$ cat config.mk
export PLATFORM = asap7
export DESIGN_NAME = decode_arbiter_8
export DESIGN_NICKNAME = d
export VERILOG_FILES = /design/src/rtl/decode_arbiter_8.sv
export SDC_FILE = /design/constraint.sdc
export NUM_CORES = 1
export LEC_CHECK = 0
export BUFFER_PORTS_ARGS = -buffer_cell BUFx2_ASAP7_75t_R
export CAP_MARGIN = 10
export CORE_MARGIN = 1.2
export CORE_UTILIZATION = 55
export CORNER = TC
export DETAILED_ROUTE_END_ITERATION = 6
export GPL_ROUTABILITY_DRIVEN = 0
export GPL_TIMING_DRIVEN = 0
export PLACE_DENSITY_LB_ADDON = 0.2
export SLEW_MARGIN = 20
export SYNTH_ARGS = -nofsm -noshare
export SYNTH_HDL_FRONTEND = slang
export SYNTH_SLANG_ARGS = --single-unit
$ cat constraint.sdc
# times in ps, capacitances in fF
create_clock -name clk -period 490 [get_ports clk]
set_input_delay 49 -clock clk [delete_from_list [all_inputs] [get_ports clk]]
set_output_delay 49 -clock clk [all_outputs]
set_load 10 [all_outputs]
$ cat src/rtl/decode_arbiter_8.sv
// decode_arbiter_8 -- round-robin 8-way arbiter with active-low one-hot (3-to-8 decoder style) grant.
// Optional grant timer enabled by macro DECODE_ARB_TIMEOUT_EN. Rev 1.0
`default_nettype none

module decode_arbiter_8 #(
  parameter int TIMEOUT_CYCLES = 16
) (
  input  logic       clk,
  input  logic       rst_n,
  input  logic [7:0] req,
  output logic [7:0] gnt_n,
  output logic [2:0] gnt_idx,
  output logic       gnt_valid,
  output logic       timeout
);

  typedef enum logic [1:0] {
    IDLE    = 2'd0,
    GRANT   = 2'd1,
    RELEASE = 2'd2
  } state_t;

  state_t     state, state_nx;
  logic [2:0] ptr, ptr_nx;
  logic [7:0] gnt_n_nx;
  logic [2:0] gnt_idx_nx;
  logic       gnt_valid_nx;
  logic [2:0] pick;
  logic [2:0] cand;
  logic       expired;

  if (TIMEOUT_CYCLES < 2 || TIMEOUT_CYCLES > 255) begin : g_bad_timeout
    $error("decode_arbiter_8: TIMEOUT_CYCLES must be in 2..255");
  end

  // Scan downward so the requester closest above ptr is the last one written.
  always_comb begin
    pick = ptr;
    cand = '0;
    for (int i = 7; i >= 0; i--) begin
      cand = ptr + 3'(i);
      if (req[cand]) pick = cand;
    end
  end

`ifdef DECODE_ARB_TIMEOUT_EN
  logic [7:0] hold_cnt;

  assign expired = (hold_cnt == 8'(TIMEOUT_CYCLES));

  // Count equals the number of cycles the current grant has been visible.
  always_ff @(posedge clk or negedge rst_n) begin
    if (!rst_n) begin
      hold_cnt <= 8'd0;
      timeout  <= 1'b0;
    end else begin
      timeout <= (state == GRANT) && req[gnt_idx] && expired;
      if (state == IDLE && req != 8'd0)
        hold_cnt <= 8'd1;
      else if (state == GRANT)
        hold_cnt <= hold_cnt + 8'd1;
      else
        hold_cnt <= 8'd0;
    end
  end
`else
  assign expired = 1'b0;
  assign timeout = 1'b0;
`endif

  always_comb begin
    state_nx     = state;
    ptr_nx       = ptr;
    gnt_n_nx     = gnt_n;
    gnt_idx_nx   = gnt_idx;
    gnt_valid_nx = gnt_valid;
    case (state)
      IDLE: begin
        if (req != 8'd0) begin
          state_nx     = GRANT;
          gnt_n_nx     = ~(8'h01 << pick);
          gnt_idx_nx   = pick;
          gnt_valid_nx = 1'b1;
        end
      end
      GRANT: begin
        // A dropped request wins over an expiring timer: that is a normal release.
        if (!req[gnt_idx] || expired) begin
          state_nx     = RELEASE;
          ptr_nx       = gnt_idx + 3'd1;
          gnt_n_nx     = 8'hFF;
          gnt_idx_nx   = 3'd0;
          gnt_valid_nx = 1'b0;
        end
      end
      RELEASE: begin
        state_nx = IDLE;
      end
      default: begin
        state_nx     = IDLE;
        gnt_n_nx     = 8'hFF;
        gnt_idx_nx   = 3'd0;
        gnt_valid_nx = 1'b0;
      end
    endcase
  end

  always_ff @(posedge clk or negedge rst_n) begin
    if (!rst_n) begin
      state     <= IDLE;
      ptr       <= 3'd0;
      gnt_n     <= 8'hFF;
      gnt_idx   <= 3'd0;
      gnt_valid <= 1'b0;
    end else begin
      state     <= state_nx;
      ptr       <= ptr_nx;
      gnt_n     <= gnt_n_nx;
      gnt_idx   <= gnt_idx_nx;
      gnt_valid <= gnt_valid_nx;
    end
  end

endmodule

`default_nettype wire

$ cat asap7_excerpts/config.mk
# Excerpt of asap7/config.mk
# A value set with ?= is a default, which the design's own settings replace.
export DONT_USE_CELLS          = *x1p*_ASAP7* *xp*_ASAP7*
export DONT_USE_CELLS          += SDF* ICG*
export PLACE_DENSITY ?= 0.60
export MIN_ROUTING_LAYER       ?= M2
export MIN_CLK_ROUTING_LAYER   ?= M4
export MAX_ROUTING_LAYER       ?= M7
$ cat asap7_excerpts/tech.lef
# Excerpt of asap7/lef/asap7_tech_1x_201209.lef
LAYER M2
  TYPE ROUTING ;
  DIRECTION HORIZONTAL ;
  WIDTH 0.018 ;
  PITCH 0.045 0.036 ;
END M2
LAYER M3
  TYPE ROUTING ;
  DIRECTION VERTICAL ;
  PITCH 0.036 ;
  WIDTH 0.018 ;
END M3
LAYER M4
  TYPE ROUTING ;
  DIRECTION HORIZONTAL ;
  PITCH 0.048 ;
  WIDTH 0.024 ;
END M4
LAYER M5
  TYPE ROUTING ;
  DIRECTION VERTICAL ;
  PITCH 0.048 ;
  WIDTH 0.024 ;
END M5
LAYER M6
  TYPE ROUTING ;
  DIRECTION HORIZONTAL ;
  PITCH 0.064 ;
  WIDTH 0.032 ;
END M6
LAYER M7
  TYPE ROUTING ;
  DIRECTION VERTICAL ;
  PITCH 0.064 ;
  WIDTH 0.032 ;
  TYPE ROUTING ;
  DIRECTION VERTICAL ;
END M7
# Excerpt of asap7/lef/asap7sc7p5t_28_R_1x_220121a.lef
SITE asap7sc7p5t
  CLASS CORE ;
  SIZE 0.054 BY 0.270 ;
END asap7sc7p5t
$ cat asap7_excerpts/setRC.tcl
# Excerpt of asap7/setRC.tcl
# Resistance in kohm and capacitance in fF, per um of wire. Final timing uses extracted values instead.
set_layer_rc -layer M2 -resistance 4.62311E-02 -capacitance 1.84542E-01
set_layer_rc -layer M3 -resistance 3.63251E-02 -capacitance 1.53955E-01
set_layer_rc -layer M4 -resistance 2.03083E-02 -capacitance 1.89434E-01
set_layer_rc -layer M5 -resistance 1.93005E-02 -capacitance 1.71593E-01
set_layer_rc -layer M6 -resistance 1.18619E-02 -capacitance 1.76146E-01
set_layer_rc -layer M7 -resistance 1.25311E-02 -capacitance 1.47030E-01
set_wire_rc -signal -resistance 3.23151E-02 -capacitance 1.73323E-01
set_wire_rc -clock -resistance 5.13971E-02 -capacitance 1.44549E-01
$ cat asap7_excerpts/cells.lib
/* Excerpt of the cell library that the flow read, with its values unchanged. It holds, for a
   selection of cell families, the type with the most instances after synthesis (run 1). Some cells
   of the worst setup path after synthesis (run 1) are included. Delay tables are given for some
   arcs of that path, cut to the rows and columns near its slews and loads. Where several tables fit
   an arc's edges, the slowest sets its delay; tables that set no delay on this path are left out.
   The other tables are samples, cut to their first index points. All files have the units and
   conditions of the first. Other cells, attributes and tables are omitted. */
/* asap7/lib/NLDM/asap7sc7p5t_AO_RVT_TT_nldm_211120.lib.gz */
library (asap7sc7p5t_AO_RVT_TT_nldm_211120) {
  delay_model : table_lookup;
  capacitive_load_unit (1,ff);
  leakage_power_unit : "1pW";
  time_unit : "1ps";
  voltage_unit : "1V";
  nom_temperature : 25;
  nom_voltage : 0.7;
  operating_conditions (PVT_0P7V_25C) {
    process : 1;
    temperature : 25;
    voltage : 0.7;
  }
  lu_table_template (delay_template_7x7_x1) {
    variable_1 : input_net_transition;
    variable_2 : total_output_net_capacitance;
  }
  cell (AO22x2_ASAP7_75t_R) {
    area : 0.1458;
    pin (Y) {
      direction : output;
      function : "(A1 * A2) + (B1 * B2)";
      timing () {
        related_pin : "B2";
        timing_sense : positive_unate;
        timing_type : combinational;
        when : "(!A1 * A2 * B1)";
        cell_fall (delay_template_7x7_x1) {
          index_1 ("10, 20");
          index_2 ("2.88, 5.76, 11.52");
          values ( \
            "30.2603, 36.0663, 46.1704", \
            "33.2919, 39.0842, 49.2179" \
          );
        }
      }
    }
    pin (A1) {
      direction : input;
      capacitance : 0.510194;
      rise_capacitance : 0.510194;
      fall_capacitance : 0.509148;
    }
    pin (A2) {
      direction : input;
      capacitance : 0.558678;
      rise_capacitance : 0.552116;
      fall_capacitance : 0.558678;
    }
    pin (B1) {
      direction : input;
      capacitance : 0.546109;
      rise_capacitance : 0.546109;
      fall_capacitance : 0.537744;
    }
    pin (B2) {
      direction : input;
      capacitance : 0.584891;
      rise_capacitance : 0.584861;
      fall_capacitance : 0.584891;
    }
  }
}
/* asap7/lib/NLDM/asap7sc7p5t_INVBUF_RVT_TT_nldm_220122.lib.gz */
library (asap7sc7p5t_INVBUF_RVT_TT_nldm_211120) {
  lu_table_template (delay_template_7x7_x1) {
    variable_1 : input_net_transition;
    variable_2 : total_output_net_capacitance;
  }
  cell (BUFx12f_ASAP7_75t_R) {
    area : 0.26244;
    pin (Y) {
      direction : output;
      function : "A";
      timing () {
        related_pin : "A";
        timing_sense : positive_unate;
        timing_type : combinational;
        cell_fall (delay_template_7x7_x1) {
          index_1 ("20, 40, 80");
          index_2 ("5.76, 11.52, 23.04");
          values ( \
            "21.6225, 23.9807, 27.9103", \
            "27.5888, 30.0249, 34.0631", \
            "35.7581, 38.3931, 42.6129" \
          );
        }
      }
    }
    pin (A) {
      direction : input;
      capacitance : 2.34288;
      rise_capacitance : 2.34288;
      fall_capacitance : 2.34141;
    }
  }
  cell (INVx1_ASAP7_75t_R) {
    area : 0.04374;
    leakage_power () {
      value : 51.1588;
    }
    pin (Y) {
      direction : output;
      function : "!A";
    }
    pin (A) {
      direction : input;
      capacitance : 0.619928;
      rise_capacitance : 0.619928;
      fall_capacitance : 0.619647;
    }
  }
}
/* asap7/lib/NLDM/asap7sc7p5t_SEQ_RVT_TT_nldm_220123.lib */
library (asap7sc7p5t_SEQ_RVT_TT_nldm_220123) {
  lu_table_template (delay_template_7x7) {
    variable_1 : input_net_transition;
    variable_2 : total_output_net_capacitance;
  }
  power_lut_template (passive_power_template_7x1) {
    variable_1 : input_transition_time;
  }
  cell (DFFASRHQNx1_ASAP7_75t_R) {
    area : 0.37908;
    leakage_power () {
      value : 288.555;
    }
    pin (QN) {
      direction : output;
      function : "IQN";
      timing () {
        related_pin : "CLK";
        timing_sense : non_unate;
        timing_type : rising_edge;
        cell_fall (delay_template_7x7) {
          index_1 ("5, 10");
          index_2 ("1.44, 2.88, 5.76");
          values ( \
            "58.133, 67.2161, 80.6453", \
            "59.8579, 68.9454, 82.3745" \
          );
        }
      }
    }
    pin (CLK) {
      direction : input;
      capacitance : 0.462899;
      rise_capacitance : 0.462899;
      fall_capacitance : 0.461096;
      internal_power () {
        when : "(!D * !RESETN * !SETN * !QN)";
        rise_power (passive_power_template_7x1) {
          index_1 ("5, 10, 20");
          values ( \
            "0.267014, 0.264108, 0.259228" \
          );
        }
      }
    }
    pin (D) {
      direction : input;
      capacitance : 0.561679;
      rise_capacitance : 0.561679;
      fall_capacitance : 0.558755;
    }
    pin (RESETN) {
      direction : input;
      capacitance : 0.73979;
      rise_capacitance : 0.73979;
      fall_capacitance : 0.737324;
    }
    pin (SETN) {
      direction : input;
      capacitance : 1.07945;
      rise_capacitance : 1.07724;
      fall_capacitance : 1.07945;
    }
    ff (IQN,IQNN) {
      clear : "!SETN";
      clocked_on : "CLK";
      next_state : "!D";
      preset : "!RESETN";
    }
  }
}
/* asap7/lib/NLDM/asap7sc7p5t_SIMPLE_RVT_TT_nldm_211120.lib.gz */
library (asap7sc7p5t_SIMPLE_RVT_TT_nldm_211120) {
  lu_table_template (delay_template_7x7_x1) {
    variable_1 : input_net_transition;
    variable_2 : total_output_net_capacitance;
  }
  cell (AND2x4_ASAP7_75t_R) {
    area : 0.1458;
    pin (Y) {
      direction : output;
      function : "(A * B)";
      timing () {
        related_pin : "A";
        timing_sense : positive_unate;
        timing_type : combinational;
        cell_fall (delay_template_7x7_x1) {
          index_1 ("10, 20");
          index_2 ("2.88, 5.76, 11.52");
          values ( \
            "21.0385, 24.1266, 29.4089", \
            "24.7494, 27.8549, 33.1097" \
          );
        }
      }
    }
    pin (A) {
      direction : input;
      capacitance : 1.02282;
      rise_capacitance : 1.02282;
      fall_capacitance : 1.00014;
    }
    pin (B) {
      direction : input;
      capacitance : 0.986417;
      rise_capacitance : 0.98545;
      fall_capacitance : 0.986417;
    }
  }
  cell (NAND2x1_ASAP7_75t_R) {
    area : 0.08748;
    leakage_power () {
      value : 91.2355;
    }
    pin (Y) {
      direction : output;
      function : "(!A) + (!B)";
      timing () {
        related_pin : "B";
        timing_sense : negative_unate;
        timing_type : combinational;
        cell_rise (delay_template_7x7_x1) {
          index_1 ("10, 20");
          index_2 ("1.44, 2.88, 5.76, 11.52");
          values ( \
            "13.1686, 19.0423, 30.5922, 53.3917", \
            "16.7799, 22.6515, 34.1504, 57.0868" \
          );
        }
      }
    }
    pin (A) {
      direction : input;
      capacitance : 0.990183;
      rise_capacitance : 0.990183;
      fall_capacitance : 0.953971;
    }
    pin (B) {
      direction : input;
      capacitance : 0.990331;
      rise_capacitance : 0.988843;
      fall_capacitance : 0.990331;
    }
  }
  cell (OR2x6_ASAP7_75t_R) {
    area : 0.17496;
    pin (Y) {
      direction : output;
      function : "(A) + (B)";
      timing () {
        related_pin : "A";
        timing_sense : positive_unate;
        timing_type : combinational;
        cell_fall (delay_template_7x7_x1) {
          index_1 ("10, 20");
          index_2 ("2.88, 5.76, 11.52");
          values ( \
            "26.7125, 29.6136, 34.1391", \
            "29.6756, 32.5145, 37.0775" \
          );
        }
      }
    }
    pin (A) {
      direction : input;
      capacitance : 1.01676;
      rise_capacitance : 1.01676;
      fall_capacitance : 1.01614;
    }
    pin (B) {
      direction : input;
      capacitance : 1.00292;
      rise_capacitance : 0.98079;
      fall_capacitance : 1.00292;
    }
  }
}
=== Cells and area after synthesis (run 1), for the excerpt's cell types ===
{| class="wikitable"
|+ Instances and area
! cell type !! count !! area (um^2)
|-
| INVx1 || 25 || 1.094
|-
| DFFASRHQNx1 || 17 || 6.444
|-
| NAND2x1 || 16 || 1.400
|-
| AO22x2 || 3 || 0.437
|-
| AND2x4 || 2 || 0.292
|-
| BUFx12f || 1 || 0.262
|-
| OR2x6 || 1 || 0.175
|-
| types not in the excerpt (32) || 139 || 15.265
|-
| all cells || 204 || 25.369
|}

=== Slew, load and delay along the worst setup path after synthesis (run 1) ===
Ideal clock, no wire load.

* Path kind: register to register
* Clock arrival at the launching flip-flop: 0.0 ps

{| class="wikitable"
|+ Arcs
! cell type !! arc !! edge in and out !! slew at the input (ps) !! load capacitance (fF) !! cell delay (ps) !! arrival at the output (ps)
|-
| DFFASRHQNx1 || CLK to QN || rise to fall || 0.0 || 3.43 || 68.1 || 68.1
|-
| BUFx12f || A to Y || fall to fall || 41.7 || 9.49 || 29.5 || 97.6
|-
| AND2x4 || A to Y || fall to fall || 12.1 || 0.57 || 19.3 || 116.9
|-
| AO21x2 || B to Y || fall to fall || 6.0 || 3.02 || 29.4 || 146.3
|-
| AO22x2 || B2 to Y || fall to fall || 17.0 || 3.09 || 32.8 || 179.1
|-
| OR2x6 || A to Y || fall to fall || 17.2 || 2.58 || 28.5 || 207.6
|-
| AO21x1 || B to Y || fall to fall || 11.0 || 0.39 || 20.9 || 228.6
|-
| AO22x1 || B1 to Y || fall to fall || 7.9 || 0.57 || 24.9 || 253.4
|-
| OR4x1 || D to Y || fall to fall || 10.3 || 1.52 || 42.2 || 295.6
|-
| NAND2x1 || B to Y || fall to rise || 19.7 || 3.56 || 25.2 || 320.8
|-
| OA22x2 || B1 to Y || rise to rise || 38.0 || 0.56 || 27.6 || 348.5
|}

* Arrival time: 348.5 ps
* Required time: 470.2 ps
* Setup slack: 121.7 ps

==> results of run 1 <==
## worst max-delay path: stages (launching register included)
cell,delay (ps)
DFFASRHQNx1,79
BUFx12f,31
NOR2x1,19
XNOR2x2,41
OR3x1,36
OA21x2,29
NAND3x1,20
NOR3x1,18
OR4x1,43
NAND2x1,30
OA22x2,30
## how the worst max path moves through the flow
stage	start	end	slack, ps	cells past startpoint
after floorplan	ptr[0]	gnt_n[5]	122	10
after global placement	ptr[0]	gnt_n[5]	103	10
after detailed placement	ptr[0]	gnt_n[5]	101	10
after CTS	ptr[0]	gnt_n[5]	97	10
after global routing	ptr[0]	gnt_n[5]	84	10
final	ptr[0]	gnt_n[5]	97	10
## where the power goes
part | total [uW] | leakage, uW | internal, uW | switching, uW
clock | 28.1 | 0.000512 | 14.8 | 13.2
combinational | 420 | 0.0180 | 190 | 230
sequential | 69.5 | 0.00319 | 58.5 | 11.0
total | 518 | 0.0217 | 263 | 255
## cells by family (layout without fill, tap and decap cells)
logic type | count (synthesis) | after routing | synth area share, %
other | 2 | 18 | 0.3448
and+or+nand+nor | 73 | 73 | 27.59
xor gates and xnor gates | 5 | 5 | 3.161
buffers and inverters | 38 | 63 | 9.770
AOI/OAI and AO/OA | 69 | 69 | 33.74
DFF | 17 | 17 | 25.40
## synth_stat cells (4+ instances only)
library cell,instances
AND2x2,10
AND3x1,4
AO21x1,11
AO22x1,5
AOI211x1,5
AOI22x1,6
DFFASRHQNx1,17
INVx1,25
INVx2,4
NAND2x1,16
NOR2x1,7
OA211x2,15
OA21x2,5
OA22x2,4
OAI21x1,5
OR2x2,8
OR3x1,12
OR4x1,5
XNOR2x2,5
## cells in the final DEF, fill, tap and decap left out, types with 6 or more instances in the layout
cell / synthesis / layout
AO21x1: 11 / 11
NAND2x1: 16 / 16
BUFx2: 1 / 25
OA211x2: 15 / 15
OR3x1: 12 / 12
INVx1: 25 / 25
TIEHIx1: 1 / 17
AOI22x1: 6 / 6
DFFASRHQNx1: 17 / 17
NOR2x1: 7 / 7
AND2x2: 10 / 10
OR2x2: 8 / 8
## per-layer routing
layer  vias up  GRT usage [%]  part of all wire, %
M1         788              -                    -
M6           0              0                    0
M7           -              0                    0
M5           0          1.583                  2.1
M3          97          14.70                   50
M4          13          2.569                  9.3
M2        1054          15.95                   38
## sequential cells by signal, indices dropped and copies added (netlist names)
| signal | count |
|---|---|
| gnt_valid | 1 |
| ptr | 3 |
| gnt_n | 8 |
| gnt_idx | 3 |
| state | 2 |
## cell type report
type                    instances  area share [%]
repair buffers                 21           5.203
flip-flops and latches         17           21.90
tie cells                      18           2.676
clock buffers                   4           1.437
well taps                      48           4.757
multi-input cells             147           55.60
inverters                      29           4.509
plain buffers                   9           3.915
## stage by stage
stage | setup slack [ps] | cells | hold slack (ps)
after floorplan | 121.7 | 220 | 22.33
after global placement | 102.7 | 289 | 57.13
after detailed placement | 101.5 | 289 | 57.33
after CTS | 97.43 | 293 | 7.467
after global routing | 84.33 | 293 | 6.789
final | 97.04 | 293 | 7.267
==> out/results.ini, run 1 <==
[detailed_routing]
vias = 1952
wl_m4_um = 45
detail_route.vias_per_cell = 6.662
wl_m2_um = 183
postRouteWirelength_um = 484
drt_iter0_drc = 26
drc = 0
drt-pass1-iter-count = 3
ant_nets = 0
m3_length_um = 244
wl_per_cell_um = 1.652

[worst_setup_path]
r2r_start = ptr[0]
reg2reg_to = gnt_n[5]
worst_ep_arrival_time_ps = 425
worstPathMaxFanout = 10
worst_ep_required_time_ps = 522
reg2reg_depth = 10
r2r_slack_ps = 97
crit_path_end_kind = flop
worstSetupPathType = reg -> reg
startpoint_type = flop

[synthesis]
synthFlopType = DFFASRHQNx1
ys_seq_area_share_pct = 25.40
synth_area_um2 = 25.37
ys_warn_count = 1
synth_cell_types = 39
synth_top_area_share_pct = 25.40
synth_seq_cells = 17
netlist_instances = 204
yosys.area.top_type = DFFASRHQNx1
synthTopCellsByArea = DFFASRHQNx1 25%, OA211x2 6.9%, NAND2x1 5.5%, INVx1 4.3%, OR3x1 4.1%
async_reset_ff_share_pct = 100.0
synth_area_per_cell_um2 = 0.1244

[finish]
finish.utilization_pct = 67.81
drive_gt1_share_pct = 39.18
multiInputGateArea_um2 = 16.36
area_growth_syn_to_layout_pct = 15.98
regArea_um2 = 6.444
num-fill-cells = 272
design_area_um2 = 29.42
layout.nets = 256
antennaDiodeCount = 0

[status]
status = completed

[grt]
grt_pass1_wl_um = 818
track_usage_pct = 7.221
grt_max_degree = 18
gr-total-overflow = 0
grt_pass1_vias = 1865

[pwr]
peakVddDrop_mv = 2.914
p_leak_uw = 0.02168
powerDensity_nw_per_um2 = 17590
total_power_uw = 517.6

[sta]
period_minus_slack_ps = 393.0
max-slew-margin-rel_pct = 72.50
skew_ps = 4.547
worstMarginPinSlew_ps = 87.99
hold_viol_final = 0
fmax_mhz = 2545
setup_violations = 0
rsz0062_at_grt = no
fin_setup_tns_ps = 0
period_share_pct = 80.20
slew_violations = 0

[floorplan]
core-area_um2 = 43.39
initial_utilization_pct = 58.47
die_area_um2 = 84.47
ioPinCount = 23
die_w_um = 9.191
rows = 24
die_h_um = 9.191

[clock_tree]
ctsResizeCount = 0
hold_buffers = 0
h-tree-depth = 1
cts_buffer_depth = 2
postCtsSetupRepairBufs = 0
clockRootBuffer = BUFx2
numCtsBuffers = 3
cts_sinks = 17
clkLatencyLatePin_ps = 46
tritoncts = built
clk_pin_slew_worst_paths_ps = 32

[run]
cap_violations = 0

[placed_design]
placed_cell_area_um2 = 29.00
dp.final_hpwl_um = 391.8
place.port_buffers = 21

[hold_path]
hold_path_class = in -> async

No activity file was read; power rests on OpenSTA's default activity.
==> run 2: changes to the inputs <==
==> constraint.sdc (replaced) <==
# times in ps, capacitances in fF
create_clock -name clk -period 380 [get_ports clk]
set_input_delay 38 -clock clk [delete_from_list [all_inputs] [get_ports clk]]
set_output_delay 38 -clock clk [all_outputs]
set_load 10 [all_outputs]
==> out/results.ini, run 2 (synthesis gave the netlist of run 1 again) <==
[detailed_routing]
drt-pass1-iter-count = 4
drc = 0
ant_nets = 0
detail_route.vias_per_cell = 6.645
drt_iter0_drc = 33
wl_m4_um = 49
m3_length_um = 250
wl_m2_um = 183
wl_per_cell_um = 1.659
postRouteWirelength_um = 491
vias = 1967

[placed_design]
placed_cell_area_um2 = 29.00
place.port_buffers = 21
dp.final_hpwl_um = 391.8

[sta]
period_minus_slack_ps = 389.1
period_share_pct = 102.4
setup_violations = 9
max-slew-margin-rel_pct = 72.42
rsz0062_at_grt = yes
fmax_mhz = 2570
setup_ws_ps = -9.105
worstMarginPinSlew_ps = 88.27
slew_violations = 0
holdWs_ps = 12.12
hold_viol_final = 0
fin_setup_tns_ps = -58.41
skew_ps = 4.346

[finish]
finish.utilization_pct = 68.51
drive_gt1_share_pct = 40.32
reg_top3 = gnt_n (8), gnt_idx (3), ptr (3)
largest-register = gnt_n
mostFrequentLayoutCells = 26 x BUFx2, 25 x INVx1, 17 x DFFASRHQNx1, 17 x TIEHIx1
area_growth_syn_to_layout_pct = 17.18
final_common_cell = BUFx2
layout.nets = 259
largest_reg_flops = 8
design_area_um2 = 29.73
antennaDiodeCount = 0

[grt]
grt_pass1_wl_um = 819
grt_pass1_vias = 1864
track_usage_pct = 7.221
gr-total-overflow = 0
grt_max_degree = 18

[floorplan]
initial_utilization_pct = 58.47
rows = 24
die_area_um2 = 84.47
ioPinCount = 23
die_w_um = 9.191
die_h_um = 9.191
core-area_um2 = 43.39

[pwr]
switching_share_pct = 48.70
power_frac_comb_pct = 81.7
p_leak_uw = 0.02202
powerDensity_nw_per_um2 = 23160
total_power_uw = 688.4
power.internal_uw = 353.1
switchingPower_uw = 335.2
power.share.clock_pct = 5.2
seq_power_share_pct = 13.0
peakVddDrop_mv = 3.803

[clock_tree]
clockRootBuffer = BUFx2
clk_pin_slew_worst_paths_ps = 29
cts_sinks = 17
clkLatencyLatePin_ps = 45
h-tree-depth = 1
numCtsBuffers = 3
tritoncts = built
cts_buffer_depth = 2

[worst_setup_path]
cp_slowest_stage_delay_ps = 80
cp_slowest_cell = DFFASRHQNx1
path_cells = BUFx12f, NOR2x1, XNOR2x2, OR3x1, OA21x2, NAND3x1, NOR3x1, OR4x1, AND2x2, AOI22x1
startpoint_type = flop
worstSetupPathType = reg -> reg
worst_ep_required_time_ps = 407
crit_path_end_kind = flop
worstPathMaxFanout = 10
worst_ep_arrival_time_ps = 416

[status]
status = finished, violations left
violations = negative setup slack

[hold_path]
hold_path_class = in -> async

[run]
cap_violations = 0

==> run 2: cell count changes in the layout (fill, tap and decap cells not counted) <==
| cell | delta |
|---|---|
| NAND2x1 | -1 |
| BUFx2 | +1 |
| NAND2x2 | +1 |
| BUFx3 | +2 |
==> run 2: repair_timing <==
item                                   CTS  global route
setup endpoints to repair                7             9
hold buffers                             1             0
pin swaps                                1             1
endpoints found under the hold margin    9             0
setup buffers                            0             2
resized for setup                        1             0
==> run 2: power by group through the flow <==
stage               logic, uW  clock network (uW)  registers [uW]
finish                    563                36.0            89.8
global route              588                37.9            91.3
CTS                       547                36.5            89.8
detailed placement        541                   0            91.2
global placement          538                   0            91.0
floorplan                 485                   0            89.4
==> run 2: path summary, 6_finish.rpt <==
kind / endpoint / slack [ps] / cells after the start / from
hold reg to reg: gnt_n[6] / 56 / 1 / gnt_n[6]
setup reg to reg: gnt_n[4] / -9 / 10 / ptr[0]
max in group asynchronous: gnt_n[0] / 316 / 2 / rst_n
min in group clk: gnt_n[6] / 56 / 1 / gnt_n[6]
setup / recovery: gnt_n[4] / -9 / 10 / ptr[0]
hold / removal: ptr[1] / 12 / 2 / rst_n
==> run 2: worst max-delay path, delay by kind of cell, from the launching register on <==
family,cells,cell delay (ps)
and+or+nand+nor,6,172
DFF,1,80
AOI/OAI and AO/OA,2,45
xor gates and xnor gates,1,41
buffers and inverters,1,31
==> run 2: final cells by class <==
type	instances	area (um^2)
repair buffers	24	1.779
multi-input cells	147	16.42
inverters	29	1.327
tie cells	18	0.7873
clock buffers	4	0.4228
well taps	48	1.400
fillers	272	13.66
flip-flops and latches	17	6.444
plain buffers	9	1.152
==> run 2: metrics by stage <==
stage	cells	worst slack (ps)
after floorplan	220	11.71
after global placement	289	-7.327
after detailed placement	289	-8.510
after CTS	294	-8.177
after global routing	296	-18.35
final	296	-9.105
==> run 2: layer usage <==
layer | GRT usage, % | part of all wire, % | vias to the layer above
M2 | 15.78 | 37 | 1061
M5 | 1.484 | 1.6 | 0
M3 | 14.92 | 51 | 101
M4 | 2.569 | 10 | 11
M1 | - | - | 794
M7 | 0 | 0 | -
M6 | 0 | 0 | 0
==> run 3: changes to the inputs <==
--- a/config.mk
+++ b/config.mk
@@ -7,13 +7,15 @@
 export LEC_CHECK = 0
 export BUFFER_PORTS_ARGS = -buffer_cell BUFx2_ASAP7_75t_R
 export CAP_MARGIN = 10
-export CORE_MARGIN = 1.2
+export CORE_MARGIN = 1.5
 export CORE_UTILIZATION = 55
 export CORNER = TC
+export CTS_BUF_LIST = BUFx8_ASAP7_75t_R BUFx16f_ASAP7_75t_R
 export DETAILED_ROUTE_END_ITERATION = 6
 export GPL_ROUTABILITY_DRIVEN = 0
 export GPL_TIMING_DRIVEN = 0
 export PLACE_DENSITY_LB_ADDON = 0.2
+export RECOVER_POWER = 100
 export SLEW_MARGIN = 20
 export SYNTH_ARGS = -nofsm -noshare
 export SYNTH_HDL_FRONTEND = slang
==> out/results.ini, run 3 (synthesis gave the netlist of run 1 again) <==
[detailed_routing]
wl_m2_um = 196
drt_iter0_drc = 33
detail_route.vias_per_cell = 6.871
drt-pass1-iter-count = 3
ant_nets = 0
wl_m4_um = 50
wl_per_cell_um = 1.701
m3_length_um = 250
drc = 0
vias = 2020
postRouteWirelength_um = 500

[grt]
grt_pass1_vias = 1796
track_usage_pct = 6.222
grt_pass1_wl_um = 806
gr-total-overflow = 0
grt_max_degree = 18

[pwr]
powerDensity_nw_per_um2 = 23230
power.internal_uw = 354.8
power_frac_comb_pct = 80.3
switchingPower_uw = 334.7
peakVddDrop_mv = 3.776
total_power_uw = 689.5
switching_share_pct = 48.55
power.share.clock_pct = 6.6
seq_power_share_pct = 13.0
p_leak_uw = 0.02198

[sta]
rsz0062_at_grt = yes
fin_setup_tns_ps = -51.73
fmax_mhz = 2576
period_minus_slack_ps = 388.2
max-slew-margin-rel_pct = 72.26
period_share_pct = 102.1
skew_ps = 1.854
worstMarginPinSlew_ps = 88.76
slew_violations = 0
hold_viol_final = 0
setup_ws_ps = -8.165
setup_violations = 9

[clock_tree]
clkLatencyLatePin_ps = 44
clockRootBuffer = BUFx8
numCtsBuffers = 3
cts_sinks = 17
clk_pin_slew_worst_paths_ps = 15
cts_buffer_depth = 2
h-tree-depth = 1
tritoncts = built
hold_buffers = 0

[worst_setup_path]
worst_ep_required_time_ps = 406
r2r_slack_ps = -8
worst_ep_arrival_time_ps = 414
worstSetupPathType = reg -> reg
worstPathMaxFanout = 10
crit_path_end_kind = flop
startpoint_type = flop

[floorplan]
initial_utilization_pct = 58.00
die_w_um = 9.791
rows = 24
die_h_um = 9.791
die_area_um2 = 95.86
core-area_um2 = 43.74
ioPinCount = 23

[finish]
layout.nets = 257
drive_gt1_share_pct = 39.43
reg_top3 = gnt_n (8), gnt_idx (3), ptr (3)
antennaDiodeCount = 0
area_growth_syn_to_layout_pct = 17.01
final_common_cell = INVx1
largest_reg_flops = 8
mostFrequentLayoutCells = 26 x INVx1, 24 x BUFx2, 17 x DFFASRHQNx1, 17 x TIEHIx1
largest-register = gnt_n

[run]
cap_violations = 0

[placed_design]
dp.final_hpwl_um = 400.3
place.port_buffers = 21

[status]
violations = negative setup slack
status = finished, violations left

[hold_path]
hold_path_class = in -> async

[run 3: cell types whose count changed in the layout (fill, tap and decap cells not counted)]
cell / before / now
BUFx10: 1 / 0
BUFx2: 26 / 24
BUFx3: 5 / 2
BUFx8: 0 / 3
INVx1: 25 / 26
[run 3: worst max-delay path, cell delays in order, from the launching register on]
cell	delay (ps)
DFFASRHQNx1	75
BUFx12f	31
NOR2x1	20
XNOR2x2	42
OR3x1	36
OA21x2	29
NAND3x1	20
NOR3x1	18
OR4x1	47
AND2x2	32
AOI22x1	16
[run 3: power by group through the flow]
stage	clock [uW]	combinational (uW)	sequential [uW]
final	45.8	554	90.0
after global routing	47.8	576	90.8
after CTS	45.9	555	90.2
after detailed placement	0	541	91.0
after global placement	0	539	91.1
after floorplan	0	485	89.4
[run 3: final cells by class]
type	instances	area, um^2
well taps	48	1.400
tie cells	18	0.7873
fillers	261	14.06
plain buffers	9	1.123
flip-flops and latches	17	6.444
clock inverters	1	0.05832
inverters	29	1.312
multi-input cells	147	16.42
repair buffers	22	1.618
clock buffers	3	0.5249
[run 3: what timing repair did]
| item | in CTS | in global routing |
|---|---|---|
| gates resized for setup | 1 | 0 |
| setup buffers | 1 | 0 |
| endpoints found under the setup margin | 4 | 9 |
| pin swaps | 1 | 0 |
[run 3: routing by layer]
layer	part of all wire (%)	vias up	global-route usage, %
M7	0	-	0
M6	0	0	0
M2	39	1110	14.17
M3	50	107	13.07
M4	10	13	2.082
M1	-	790	-
M5	0.40	0	0.5170
[run 3: path summary, 6_finish.rpt]
path,start,to,depth (start not counted)
max reg2reg,ptr[0],gnt_n[4],10
max in group asynchronous,rst_n,gnt_n[7],1
max,ptr[0],gnt_n[4],10
min reg2reg,gnt_n[0],gnt_n[0],1
min in group clk,gnt_n[0],gnt_n[0],1
min,rst_n,gnt_idx[0],1
[run 3: stage by stage]
stage / instances / setup WS, ps / hold WS [ps] / utilization [%] / instance area (um^2)
after floorplan: 220 / 11.71 / 11.33 / - / 26.07
after global placement: 289 / -7.452 / 52.16 / 66.30 / 29.00
after detailed placement: 289 / -9.058 / 52.35 / 66.30 / 29.00
after CTS: 294 / -5.786 / 3.724 / 67.97 / 29.73
after global routing: 294 / -18.39 / 4.593 / 67.87 / 29.68
final: 294 / -8.165 / 3.939 / 67.87 / 29.68
